--- src/rtl/gpio_sr_pkg.sv ---
// Shared types and helpers for the GPIO shift-register serializer.
package gpio_sr_pkg;

    typedef enum logic [2:0] {
        ST_IDLE     = 3'd0,
        ST_LOAD     = 3'd1,
        ST_SHIFT_LO = 3'd2,
        ST_SHIFT_HI = 3'd3,
        ST_LATCH    = 3'd4
    } state_e;

    // Counter width able to hold n-1, never narrower than one bit.
    function automatic int cnt_width(input int n);
        return (n > 1) ? $clog2(n) : 1;
    endfunction

endpackage

--- src/rtl/gpio_sr_tick.sv ---
// Reloadable down-counter; tick_o marks the last cycle of a CLK_DIV-long phase.
module gpio_sr_tick
    import gpio_sr_pkg::*;
#(
    parameter int CLK_DIV = 4
) (
    input  logic clk,
    input  logic rst_n,
    input  logic reload_i,
    output logic tick_o
);

    localparam int W = cnt_width(CLK_DIV);
    localparam logic [W-1:0] RELOAD = W'(CLK_DIV - 1);

    logic [W-1:0] cnt_q;
    logic [W-1:0] cnt_d;

    // Next count: reload on phase entry, otherwise count down and hold at zero.
    always_comb begin
        cnt_d = cnt_q;
        if (reload_i) begin
            cnt_d = RELOAD;
        end else if (cnt_q != {W{1'b0}}) begin
            cnt_d = cnt_q - W'(1);
        end else begin
            cnt_d = cnt_q;
        end
    end

    // Counter register.
    always_ff @(posedge clk or negedge rst_n) begin
        if (!rst_n) begin
            cnt_q <= RELOAD;
        end else begin
            cnt_q <= cnt_d;
        end
    end

    assign tick_o = (cnt_q == {W{1'b0}});

endmodule

--- src/rtl/gpio_sr_serializer.sv ---
// Drives a 74HC595-style shift/latch register from the GPIO output value,
// resending on every change or on request; outputs stay disabled until the first latch.
module gpio_sr_serializer
    import gpio_sr_pkg::*;
#(
    parameter int DATA_W    = 8,
    parameter int CLK_DIV   = 4,
    parameter bit MSB_FIRST = 1'b1
) (
    input  logic              clk,
    input  logic              rst_n,
    input  logic [DATA_W-1:0] gpio_in,
    input  logic              force_refresh,
    output logic              sr_data,
    output logic              sr_clk,
    output logic              sr_latch,
    output logic              sr_oe_n,
    output logic              busy,
    output logic              done
);

    localparam int BC_W = cnt_width(DATA_W);
    localparam logic [BC_W-1:0] BIT_LAST = BC_W'(DATA_W - 1);

    state_e            state_q;
    logic [DATA_W-1:0] shreg_q;
    logic [DATA_W-1:0] last_sent_q;
    logic [BC_W-1:0]   bit_cnt_q;
    logic              pending_q;
    logic              sr_data_q;
    logic              sr_clk_q;
    logic              sr_latch_q;
    logic              sr_oe_n_q;
    logic              busy_q;
    logic              done_q;

    logic              timed_s;
    logic              reload_s;
    logic              tick_s;
    logic              start_s;
    logic [DATA_W-1:0] shifted_s;

    function automatic logic out_bit(input logic [DATA_W-1:0] v);
        return MSB_FIRST ? v[DATA_W-1] : v[0];
    endfunction

    // Phase timing, start detection and the next shift-register image.
    always_comb begin
        timed_s   = (state_q == ST_SHIFT_LO) || (state_q == ST_SHIFT_HI) ||
                    (state_q == ST_LATCH);
        reload_s  = !timed_s || tick_s;
        start_s   = (gpio_in != last_sent_q) || pending_q || force_refresh;
        shifted_s = MSB_FIRST ? (shreg_q << 1) : (shreg_q >> 1);
    end

    gpio_sr_tick #(
        .CLK_DIV (CLK_DIV)
    ) u_tick (
        .clk      (clk),
        .rst_n    (rst_n),
        .reload_i (reload_s),
        .tick_o   (tick_s)
    );

    // Transfer FSM; pad outputs are set on the transition into each state.
    always_ff @(posedge clk or negedge rst_n) begin
        if (!rst_n) begin
            state_q     <= ST_IDLE;
            shreg_q     <= {DATA_W{1'b0}};
            last_sent_q <= {DATA_W{1'b0}};
            bit_cnt_q   <= {BC_W{1'b0}};
            pending_q   <= 1'b1;
            sr_data_q   <= 1'b0;
            sr_clk_q    <= 1'b0;
            sr_latch_q  <= 1'b0;
            sr_oe_n_q   <= 1'b1;
            busy_q      <= 1'b0;
            done_q      <= 1'b0;
        end else begin
            done_q    <= 1'b0;
            pending_q <= pending_q | force_refresh;
            case (state_q)
                ST_IDLE: begin
                    if (start_s) begin
                        state_q <= ST_LOAD;
                        busy_q  <= 1'b1;
                    end
                end
                ST_LOAD: begin
                    shreg_q     <= gpio_in;
                    last_sent_q <= gpio_in;
                    bit_cnt_q   <= BIT_LAST;
                    // A refresh arriving in this very cycle must survive the clear.
                    pending_q   <= force_refresh;
                    sr_data_q   <= out_bit(gpio_in);
                    sr_clk_q    <= 1'b0;
                    state_q     <= ST_SHIFT_LO;
                end
                ST_SHIFT_LO: begin
                    if (tick_s) begin
                        sr_clk_q <= 1'b1;
                        state_q  <= ST_SHIFT_HI;
                    end
                end
                ST_SHIFT_HI: begin
                    if (tick_s) begin
                        sr_clk_q <= 1'b0;
                        if (bit_cnt_q == {BC_W{1'b0}}) begin
                            sr_latch_q <= 1'b1;
                            state_q    <= ST_LATCH;
                        end else begin
                            shreg_q   <= shifted_s;
                            bit_cnt_q <= bit_cnt_q - BC_W'(1);
                            sr_data_q <= out_bit(shifted_s);
                            state_q   <= ST_SHIFT_LO;
                        end
                    end
                end
                ST_LATCH: begin
                    if (tick_s) begin
                        sr_latch_q <= 1'b0;
                        sr_oe_n_q  <= 1'b0;
                        done_q     <= 1'b1;
                        busy_q     <= 1'b0;
                        state_q    <= ST_IDLE;
                    end
                end
                default: begin
                    state_q    <= ST_IDLE;
                    sr_clk_q   <= 1'b0;
                    sr_latch_q <= 1'b0;
                    busy_q     <= 1'b0;
                end
            endcase
        end
    end

    assign sr_data  = sr_data_q;
    assign sr_clk   = sr_clk_q;
    assign sr_latch = sr_latch_q;
    assign sr_oe_n  = sr_oe_n_q;
    assign busy     = busy_q;
    assign done     = done_q;

endmodule
--- config.mk ---
export PLATFORM = asap7
export DESIGN_NAME = gpio_sr_serializer
export DESIGN_NICKNAME = d
export VERILOG_FILES = /design/src/rtl/gpio_sr_pkg.sv /design/src/rtl/gpio_sr_tick.sv /design/src/rtl/gpio_sr_serializer.sv
export SDC_FILE = /design/constraint.sdc
export NUM_CORES = 1
export LEC_CHECK = 0
export ABC_AREA = 1
export BUFFER_PORTS_ARGS = -buffer_cell BUFx2_ASAP7_75t_R
export CORE_AREA = 0.5 0.5 7.1 7.3
export CORNER = TC
export CTS_BUF_LIST = BUFx16f_ASAP7_75t_R
export CTS_CLUSTER_SIZE = 12
export DETAILED_ROUTE_END_ITERATION = 7
export DIE_AREA = 0 0 7.6 7.8
export PLACE_DENSITY_LB_ADDON = 0.3
export SLEW_MARGIN = 15
export SYNTH_ARGS = -nofsm -noshare
export SYNTH_HDL_FRONTEND = slang
export SYNTH_SLANG_ARGS = --single-unit
--- constraint.sdc ---
# times in ps, capacitances in fF
create_clock -name clk -period 305 [get_ports clk]
set_input_delay 61 -clock clk [delete_from_list [all_inputs] [get_ports clk]]
set_output_delay 61 -clock clk [all_outputs]
set_load 1 [all_outputs]
==> results.py, run 1 <==
metrics = {
    "status": {
        "run_status": "complete, no violations",
    },
    "layout": {
        "diodes": 0,
        "post-route-cell-area_um2": 30.0,
        "layout.nets": 228,
        "layout-drive-gt1-share_pct": 24.9,
        "area_growth_pct": 22.6,
        "final_core_util_pct": 68.0,
    },
    "floorplanning": {
        "initial_core_util_pct": 55.4,
        "dieArea_um2": 59.3,
        "ios": 17,
        "num_rows": 25,
        "dieWidth_um": 7.60,
        "coreArea_um2": 44.1,
        "fp.dieH_um": 7.80,
    },
    "worst_setup_path": {
        "crit_arrival_ps": 288,
        "critPathLaunchType": "flip-flop",
        "crit_type": "flip-flop to flip-flop",
        "cp.required_ps": 322,
        "worstPathMaxFanout": 14,
        "worst_setup_path_end_kind": "flip-flop",
    },
    "yosys": {
        "synthSimpleGateAreaFrac_pct": 23.0,
        "yosys-top-cells-count": "30 x DFFASRHQNx1, 22 x NAND2x1, 18 x INVx1, 18 x OAI21x1, 17 x NOR2x1",
        "synthArstFlopShare_pct": 100,
        "ys_ff_latch": 30,
        "synth_area_per_cell_um2": 0.148,
        "synth_comb_area_leader": "simple AND/OR/NAND/NOR gates",
        "synth-seq-area-share_pct": 46.5,
        "synth_top_cell_area_share_pct": 46.5,
        "synthAdderAreaFrac_pct": 0,
        "ys_warn_count": 1,
        "synth_ff_type": "DFFASRHQNx1",
        "yosysTopAreaCell": "DFFASRHQNx1",
        "synth_compound_area_share_pct": 22.0,
        "synth-xor-area-share_pct": 2.62,
        "synth.distinct_cells": 26,
        "synthCells": 165,
        "synth_area_leaders": "DFFASRHQNx1 47%, OAI21x1 8.6%, NAND2x1 7.9%",
        "syn_area_um2": 24.5,
        "yosysMostFrequentCell": "DFFASRHQNx1",
    },
    "clock_network": {
        "htree_num_levels": 2,
        "hold_buffers": 0,
        "ctsRootBufferMaster": "BUFx16f",
        "ctsResizeCount": 0,
        "postCtsSetupBuffers": 0,
        "insertion_delay_ps": 39,
        "cts.clk_slew.worst_paths_ps": 9,
        "cts_tree": "done",
        "cts_buffer_depth": 2,
        "clock-sinks": 30,
        "cts_buffers": 5,
    },
    "timing": {
        "finalCritPeriodShare_pct": 88.9,
        "rsz0062_at_grt": "false",
        "worst_slack_ps": 33.9,
        "worst_clock_skew_ps": 2.01,
        "setup_tns_ps": 0,
        "slew_headroom_pct": 58.3,
        "slew_viol_final": 0,
        "hold_violations": 0,
        "max_freq_mhz": 3690,
        "setup_viol": 0,
        "max_slew.worst_pin.slew_ps": 133,
        "period_needed_ps": 271,
    },
    "placed_design": {
        "place_congestion": 0.493,
        "dpl.hpwl_um": 282,
        "place_area_um2": 28.2,
        "port_buffers": 16,
        "pre_cts_ws_ps": 32.6,
    },
    "job": {
        "max-cap-violations": 0,
    },
    "drt": {
        "drt_iter0_markers": 33,
        "ant_nets": 0,
        "m3WireLength_um": 209,
        "via_per_inst": 5.59,
        "drt_wl_total_um": 368,
        "drc": 0,
        "route.m4.wl_um": 22,
        "wl_m2_um": 128,
        "vias": 1493,
        "drtPass1Iterations": 2,
        "wl_per_cell_um": 1.38,
    },
    "power": {
        "powerDensity_nw_per_um2": 26300,
        "p_leak_nw": 19.8,
        "ir_worst_vdd_mv": 6.44,
    },
    "global_routing": {
        "grt_max_degree": 31,
        "m3_usage_pct": 20.7,
        "grt_pass1_wl_um": 649,
        "grtUsageTotal_pct": 9.13,
        "grt_use_m2_pct": 17.4,
        "first_global_vias": 1495,
        "top_usage_layer": "M3",
        "grt_overflow": 0,
        "grt.m4_usage_pct": 3.16,
    },
    "hold_path": {
        "hp-class": "input pin to flip-flop",
    },
}
-- worst max-delay path, stage by stage, from the launching register on --
cell and delay, ps:
DFFASRHQNx1 85, NAND2x2 35, AO21x2 33, NAND2x2 13, NOR2x2 22, BUFx6f 32, NAND2x1 15, OAI21x1 10
-- final cells by class --
class                   instances  area [um^2]
fillers                       224         14.1
multi-input cells             111         11.6
tie cells                      30         1.31
repair buffers                 19         1.49
clock buffers                   5         1.60
inverters                      20        0.962
clock inverters                 2        0.131
well taps                      50         1.46
flip-flops and latches         30         11.4
-- where the power goes --
| group | internal, mW | switching [mW] | total [mW] |
|---|---|---|---|
| clock network | 0.115 | 0.0505 | 0.165 |
| registers | 0.195 | 0.0576 | 0.252 |
| logic | 0.161 | 0.209 | 0.370 |
| total | 0.471 | 0.317 | 0.788 |
-- placed cells by master (no fill, tap or decap), types with 2 or more instances in the layout --
cell and count:
AND2x2 5, AND3x1 2, AO21x1 16, AOI21x1 3, BUFx16f 5, BUFx2 16, BUFx3 2, DFFASRHQNx1 30
INVx1 18, INVx4 2, NAND2x1 22, NAND2x2 3, NOR2x1 17, NOR2x2 2, NOR3x1 3, OA21x2 9
OAI21x1 18, TIEHIx1 30, XNOR2x2 4
-- metal layers --
metal | vias up | share of wire (%)
M7 | - | 0
M6 | 0 | 0
M5 | 0 | 2.4
M4 | 13 | 6.0
M3 | 56 | 57
M2 | 821 | 35
M1 | 603 | -
-- cell families (layout without fill, tap and decap cells) --
logic type,after synthesis,after routing
XOR/XNOR,4,4
flip-flops,30,30
AO/OA/AOI/OAI,50,50
other,1,30
buffers and inverters,23,46
AND/OR/NAND/NOR,57,57
-- flip-flops by register name (all words and copies together), names as in the netlist --
signal	count
state_q	3
sr_data	1
sr_latch	1
last_sent_q	8
bit_cnt_q	3
sr_clk	1
sr_oe_n	1
shreg_q	7
pending_q	1
done	1
u_tick.cnt_q	2
busy	1
-- worst paths after layout --
check	start	endpoint	slack, ps	depth (start not counted)
max reg2reg	state_q[2]$_DFFE_PN0P_	shreg_q[3]$_DFFE_PN0P_	34	7
min in group asynchronous	rst_n	done$_DFF_PN0_	45	1
min reg2reg	sr_data$_DFFE_PN0P_	sr_data$_DFFE_PN0P_	58	1
max in group asynchronous	rst_n	pending_q$_DFF_PN1_	197	1
max	state_q[2]$_DFFE_PN0P_	shreg_q[3]$_DFFE_PN0P_	34	7
min	force_refresh	pending_q$_DFF_PN1_	44	2
-- stage by stage --
stage	hold WS, ps	cells	power (mW)
floorplan	34.3	194	0.584
global placement	57.0	260	0.616
detailed placement	57.6	260	0.624
CTS	44.3	267	0.793
global route	44.1	267	0.818
finish	44.4	267	0.788
Power figures use the tool's default switching activity.
==> run 2: changes to the inputs <==
--- a/config.mk
+++ b/config.mk
@@ -19,2 +19,4 @@
 export SYNTH_HDL_FRONTEND = slang
+export SYNTH_HIERARCHICAL = 1
+export SYNTH_MINIMUM_KEEP_SIZE = 0
 export SYNTH_SLANG_ARGS = --single-unit
==> constraint.sdc (replaced) <==
# times in ps, capacitances in fF
create_clock -name clk -period 305 [get_ports clk]
set_input_delay 15.25 -clock clk [delete_from_list [all_inputs] [get_ports clk]]
set_output_delay 15.25 -clock clk [all_outputs]
set_load 1 [all_outputs]
==> results.py, run 2 <==
metrics = {
    "clock_network": {
        "cts_tree": "done",
        "htree_num_levels": 2,
        "cts_buffers": 5,
        "cts.clk_slew.worst_paths_ps": 9,
        "cts_buffer_depth": 2,
        "postCtsSetupBuffers": 0,
        "ctsRootBufferMaster": "BUFx16f",
        "insertion_delay_ps": 39,
        "clock-sinks": 30,
    },
    "yosys": {
        "yosysTopAreaCell": "DFFASRHQNx1",
        "synth-seq-area-share_pct": 46.2,
        "synthArstFlopShare_pct": 100,
        "synthCells": 170,
        "synth.distinct_cells": 23,
        "yosys-top-cells-count": "30 x DFFASRHQNx1, 30 x NOR2x1, 19 x AO21x1, 17 x NAND2x1, 16 x INVx1",
        "synth_area_per_cell_um2": 0.145,
        "ys_ff_latch": 30,
        "ys_warn_count": 33,
        "syn_area_um2": 24.6,
        "synth_area_leaders": "DFFASRHQNx1 46%, NOR2x1 11%, AO21x1 6.8%",
        "synth_top_cell_area_share_pct": 46.2,
        "synth_ff_type": "DFFASRHQNx1",
    },
    "global_routing": {
        "first_global_vias": 1453,
        "grt_pass1_wl_um": 597,
        "grt_max_degree": 31,
        "grtUsageTotal_pct": 8.26,
        "grt_overflow": 0,
    },
    "floorplanning": {
        "ios": 17,
        "dieArea_um2": 59.3,
        "initial_core_util_pct": 55.8,
        "coreArea_um2": 44.1,
        "fp.dieH_um": 7.80,
        "dieWidth_um": 7.60,
        "num_rows": 25,
    },
    "timing": {
        "max_freq_mhz": 3580,
        "period_needed_ps": 279,
        "finalCritPeriodShare_pct": 91.5,
        "rsz0062_at_grt": "false",
        "worst_clock_skew_ps": 1.91,
        "max_slew.worst_pin.slew_ps": 151,
        "hold_slack_ps": 0.717,
        "setup_viol": 0,
        "setup_tns_ps": 0,
        "slew_viol_final": 0,
        "worst_slack_ps": 25.9,
        "hold_violations": 0,
        "slew_headroom_pct": 52.8,
    },
    "power": {
        "intPower_mw": 0.444,
        "combinationalPowerShare_pct": 43.7,
        "ir_worst_vdd_mv": 5.27,
        "clkPwrFrac_pct": 23.0,
        "swShare_pct": 36.8,
        "p_leak_nw": 19.2,
        "p_sw_mw": 0.258,
        "powerDensity_nw_per_um2": 23600,
        "sequentialPowerShare_pct": 33.2,
    },
    "drt": {
        "route.m4.wl_um": 26,
        "wl_m2_um": 126,
        "drtPass1Iterations": 2,
        "m3WireLength_um": 184,
        "via_per_inst": 5.59,
        "vias": 1504,
        "ant_nets": 0,
        "wl_per_cell_um": 1.29,
        "drt_wl_total_um": 348,
        "drt_iter0_markers": 34,
        "drc": 0,
    },
    "worst_setup_path": {
        "cp_slowest_cell": "DFFASRHQNx1",
        "crit_type": "flip-flop to flip-flop",
        "crit_chain": "AND2x2 -> INVx1 -> AND3x1 -> NOR2x1 -> BUFx3 -> NOR2x1 -> AO21x1",
        "cp_common_cell": "NOR2x1",
        "cp.required_ps": 325,
        "worst_setup_path_end_kind": "flip-flop",
        "worstPathMaxFanout": 19,
        "crit_arrival_ps": 299,
        "max_stage_delay_ps": 68,
        "critPathLaunchType": "flip-flop",
    },
    "layout": {
        "layout.nets": 230,
        "top_regs": "last_sent_q: 8 flops, shreg_q: 7 flops",
        "final_cell_mix": "30 x NOR2x1, 30 x DFFASRHQNx1, 30 x TIEHIx1",
        "post-route-cell-area_um2": 29.7,
        "largest_reg_flops": 8,
        "diodes": 0,
        "layout-drive-gt1-share_pct": 25.6,
        "regMostFlops": "last_sent_q",
        "fillerInstances": 231,
        "area_growth_pct": 20.8,
    },
    "placed_design": {
        "dpl.hpwl_um": 264,
        "pre_cts_ws_ps": 26.8,
        "port_buffers": 16,
        "place_congestion": 0.506,
        "place_area_um2": 27.9,
    },
    "hold_path": {
        "hp-class": "input pin to async pin",
    },
    "status": {
        "run_status": "complete, no violations",
    },
    "job": {
        "max-cap-violations": 0,
    },
}
-- run 2: changes by cell type after synthesis, sizes merged, moves of 2 or more --
cell	before	now
AO21	17	20
BUF	3	5
NAND2	25	19
NAND3	1	4
NOR2	19	31
NOR3	3	1
OAI21	18	7
XNOR2	4	6
XOR2	0	2
-- run 2: critical path: cells and delay by family (launching register included) --
kind            cells  cell delay [ps]
simple gates        4              108
buf+inv             2               63
flops               1               68
compound gates      1               18
-- run 2: cells by family after synthesis --
family	count (synthesis)	synth area share, %
compound gates	40	16.1
xor+xnor	8	5.22
buf+inv	25	6.52
flops	30	46.2
other cells	2	0.356
simple gates	65	25.5
-- run 2: per-layer routing --
layer,vias up,part of all wire [%],track usage [%]
M7,-,0,0
M6,0,0,0
M5,0,2.9,2.97
M4,14,7.5,2.67
M3,57,53,17.5
M2,836,36,17.3
M1,597,-,-
-- run 2: worst paths after layout --
kind,from,end,slack [ps],cells past startpoint
setup / recovery,u_tick/cnt_q[0]$_DFFE_PN1P_,shreg_q[3]$_DFFE_PN0P_,26,7
hold / removal,rst_n,busy$_DFFE_PN0P_,0.7,1
setup reg to reg,u_tick/cnt_q[0]$_DFFE_PN1P_,shreg_q[3]$_DFFE_PN0P_,26,7
hold reg to reg,sr_latch$_DFFE_PN0P_,sr_latch$_DFFE_PN0P_,57,1
max in group asynchronous,rst_n,sr_oe_n$_DFFE_PN1P_,243,1
min in group clk,gpio_in[2],last_sent_q[2]$_DFFE_PN0P_,3,2
-- run 2: cell type report --
| type | count | area, um^2 | share of cell area (%) |
|---|---|---|---|
| Tap cell | 50 | 1.46 | 4.91 |
| Inverter | 20 | 0.933 | 3.14 |
| Sequential cell | 30 | 11.4 | 38.3 |
| Timing Repair Buffer | 19 | 1.41 | 4.76 |
| Clock inverter | 2 | 0.0875 | 0.294 |
| Multi-Input combinational cell | 113 | 11.5 | 38.8 |
| Tie cell | 30 | 1.31 | 4.42 |
| Clock buffer | 5 | 1.60 | 5.40 |
-- run 2: power groups by stage --
stage / Sequential, mW / Clock, mW / Combinational [mW]
floorplan: 0.225 / 0 / 0.295
global placement: 0.233 / 0 / 0.302
detailed placement: 0.235 / 0 / 0.307
CTS: 0.234 / 0.164 / 0.309
global route: 0.237 / 0.167 / 0.322
finish: 0.233 / 0.162 / 0.307
-- run 2: timing repair --
item                                   in CTS  in global routing
hold buffers                                1                  0
endpoints found under the hold margin       1                  0
gates resized for setup                     0                  0
-- run 2: stage by stage --
step	utilization (%)	power (mW)	cells
floorplan	-	0.520	198
global placement	63.4	0.536	261
detailed placement	63.4	0.542	261
CTS	67.4	0.707	269
global route	67.4	0.726	269
finish	67.4	0.703	269
==> run 3: changes to the inputs <==
- CELL_PAD_IN_SITES_DETAIL_PLACEMENT: unset -> 1
- CELL_PAD_IN_SITES_GLOBAL_PLACEMENT: unset -> 2
- CORE_AREA: 0.5 0.5 7.1 7.3 -> 0.5 0.5 8.5 8.7
- DIE_AREA: 0 0 7.6 7.8 -> 0 0 9 9.2
==> results.py, run 3 (same netlist as run 2, synthesis figures left out) <==
metrics = {
    "status": {
        "run_status": "complete, no violations",
    },
    "drt": {
        "vias": 1502,
        "drt_iter0_markers": 17,
        "wl_per_cell_um": 1.43,
        "drtPass1Iterations": 2,
        "ant_nets": 0,
        "wl_m2_um": 160,
        "route.m4.wl_um": 19,
        "via_per_inst": 5.36,
        "drt_wl_total_um": 401,
        "m3WireLength_um": 208,
        "drc": 0,
    },
    "timing": {
        "setup_tns_ps": 0,
        "slew_viol_final": 0,
        "setup_viol": 0,
        "max_slew.worst_pin.slew_ps": 153,
        "slew_headroom_pct": 52.1,
        "rsz0062_at_grt": "false",
        "worst_clock_skew_ps": 2.14,
        "period_needed_ps": 270,
        "max_freq_mhz": 3710,
        "hold_violations": 0,
        "finalCritPeriodShare_pct": 88.5,
    },
    "global_routing": {
        "grtUsageTotal_pct": 6.60,
        "m3_usage_pct": 13.5,
        "grt.m4_usage_pct": 2.35,
        "grt_use_m2_pct": 13.8,
        "top_usage_layer": "M2",
        "grt_max_degree": 31,
        "grt_pass1_wl_um": 679,
        "grt_overflow": 0,
        "first_global_vias": 1537,
    },
    "hold_path": {
        "hp-class": "input pin to async pin",
    },
    "worst_setup_path": {
        "max_stage_delay_ps": 69,
        "crit_type": "flip-flop to flip-flop",
        "crit_start": "u_tick/cnt_q[0]$_DFFE_PN1P_",
        "worstPathMaxFanout": 20,
        "reg2reg_from": "u_tick/cnt_q[0]$_DFFE_PN1P_",
        "worst_r2r_endpoint": "bit_cnt_q[2]$_DFFE_PN0P_",
        "crit_chain": "AND2x2 -> INVx1 -> AND3x1 -> NOR2x1 -> BUFx6f -> AND2x4 -> AOI21x1",
        "cp.required_ps": 324,
        "crit_arrival_ps": 289,
        "worst_setup_path_end_kind": "flip-flop",
        "cp_slowest_cell": "DFFASRHQNx1",
        "r2r_cells": 7,
        "ff2ff_setup_slack_ps": 35,
        "critPathLaunchType": "flip-flop",
    },
    "placed_design": {
        "dpl.hpwl_um": 295,
        "port_buffers": 16,
        "place_congestion": 0.513,
    },
    "job": {
        "max-cap-violations": 0,
    },
    "floorplanning": {
        "num_rows": 30,
        "initial_core_util_pct": 38.3,
        "coreArea_um2": 64.3,
        "ios": 17,
        "dieWidth_um": 9,
        "fp.dieH_um": 9.20,
        "dieArea_um2": 82.8,
    },
    "layout": {
        "regArea_um2": 11.4,
        "final_cell_mix": "30 x NOR2x1, 30 x DFFASRHQNx1, 30 x TIEHIx1",
        "layout-drive-gt1-share_pct": 26.4,
        "layout.nets": 230,
        "largest_reg_flops": 8,
        "area_growth_pct": 22.5,
        "diodes": 0,
        "multi_input_area_um2": 11.5,
        "regMostFlops": "last_sent_q",
        "top_regs": "last_sent_q: 8 flops, shreg_q: 7 flops",
        "fillerInstances": 424,
    },
    "clock_network": {
        "insertion_delay_ps": 39,
        "cts_buffer_depth": 2,
        "cts_buffers": 5,
        "cts.clk_slew.worst_paths_ps": 9,
        "clock-sinks": 30,
        "ctsRootBufferMaster": "BUFx16f",
        "htree_num_levels": 2,
        "cts_tree": "done",
        "postCtsSetupBuffers": 0,
    },
    "power": {
        "powerDensity_nw_per_um2": 23600,
        "ir_worst_vdd_mv": 5.47,
        "p_leak_nw": 19.5,
        "power_mw": 0.712,
    },
}
-- run 3: cell type report --
class,instances,share of cell area (%)
Clock buffer,5,5.32
Clock inverter,3,0.532
Inverter,20,3.10
Multi-Input combinational cell,113,38.3
Sequential cell,30,37.7
Tap cell,60,5.81
Tie cell,30,4.35
Timing Repair Buffer,19,4.89
-- run 3: metrics by stage --
step	hold slack (ps)	setup WS (ps)	area (um^2)	utilization, %	instances
after CTS	1.46	33.7	30.1	46.9	280
after global routing	2.54	28.6	30.1	46.9	280
after floorplan	-11.4	50.0	25.8	-	198
after global placement	40.2	38.6	28.3	44.0	271
final	0.354	35.2	30.1	46.9	280
after detailed placement	39.9	31.7	28.3	44.0	271
-- run 3: metal layers --
metal | vias up | share of wire [%]
M7 | - | 0
M6 | 0 | 0
M5 | 0 | 3.0
M4 | 16 | 4.7
M3 | 37 | 52
M2 | 851 | 40
M1 | 598 | -
-- run 3: worst max-delay path, delay by kind of cell (launching register included) --
family	cells	cell delay, ps
buffers and inverters	2	53
flip-flops	1	69
AO/OA/AOI/OAI	1	12
AND/OR/NAND/NOR	4	114
-- run 3: where the power goes --
part           internal [mW]  switching [mW]
Clock                  0.115          0.0521
Sequential             0.185          0.0474
Combinational          0.147           0.165
Total                  0.447           0.265
-- run 3: what timing repair did --
| action | CTS | global route |
|---|---|---|
| hold buffers | 1 | 0 |
| hold endpoints to repair | 1 | 0 |
| gates resized for setup | 0 | 0 |
| setup endpoints to repair | 0 | 0 |
-- run 3: worst max-delay path by stage --
| stage | to | slack (ps) | cells after the start |
|---|---|---|---|
| 6_report | bit_cnt_q[2]$_DFFE_PN0P_ | 35 | 7 |
| 3_3_place_gp | bit_cnt_q[2]$_DFFE_PN0P_ | 39 | 7 |
| 2_1_floorplan | bit_cnt_q[2]$_DFFE_PN0P_ | 50 | 7 |
| 5_1_grt | bit_cnt_q[2]$_DFFE_PN0P_ | 29 | 7 |
| 3_5_place_dp | bit_cnt_q[2]$_DFFE_PN0P_ | 32 | 7 |
| 4_1_cts | bit_cnt_q[2]$_DFFE_PN0P_ | 34 | 7 |
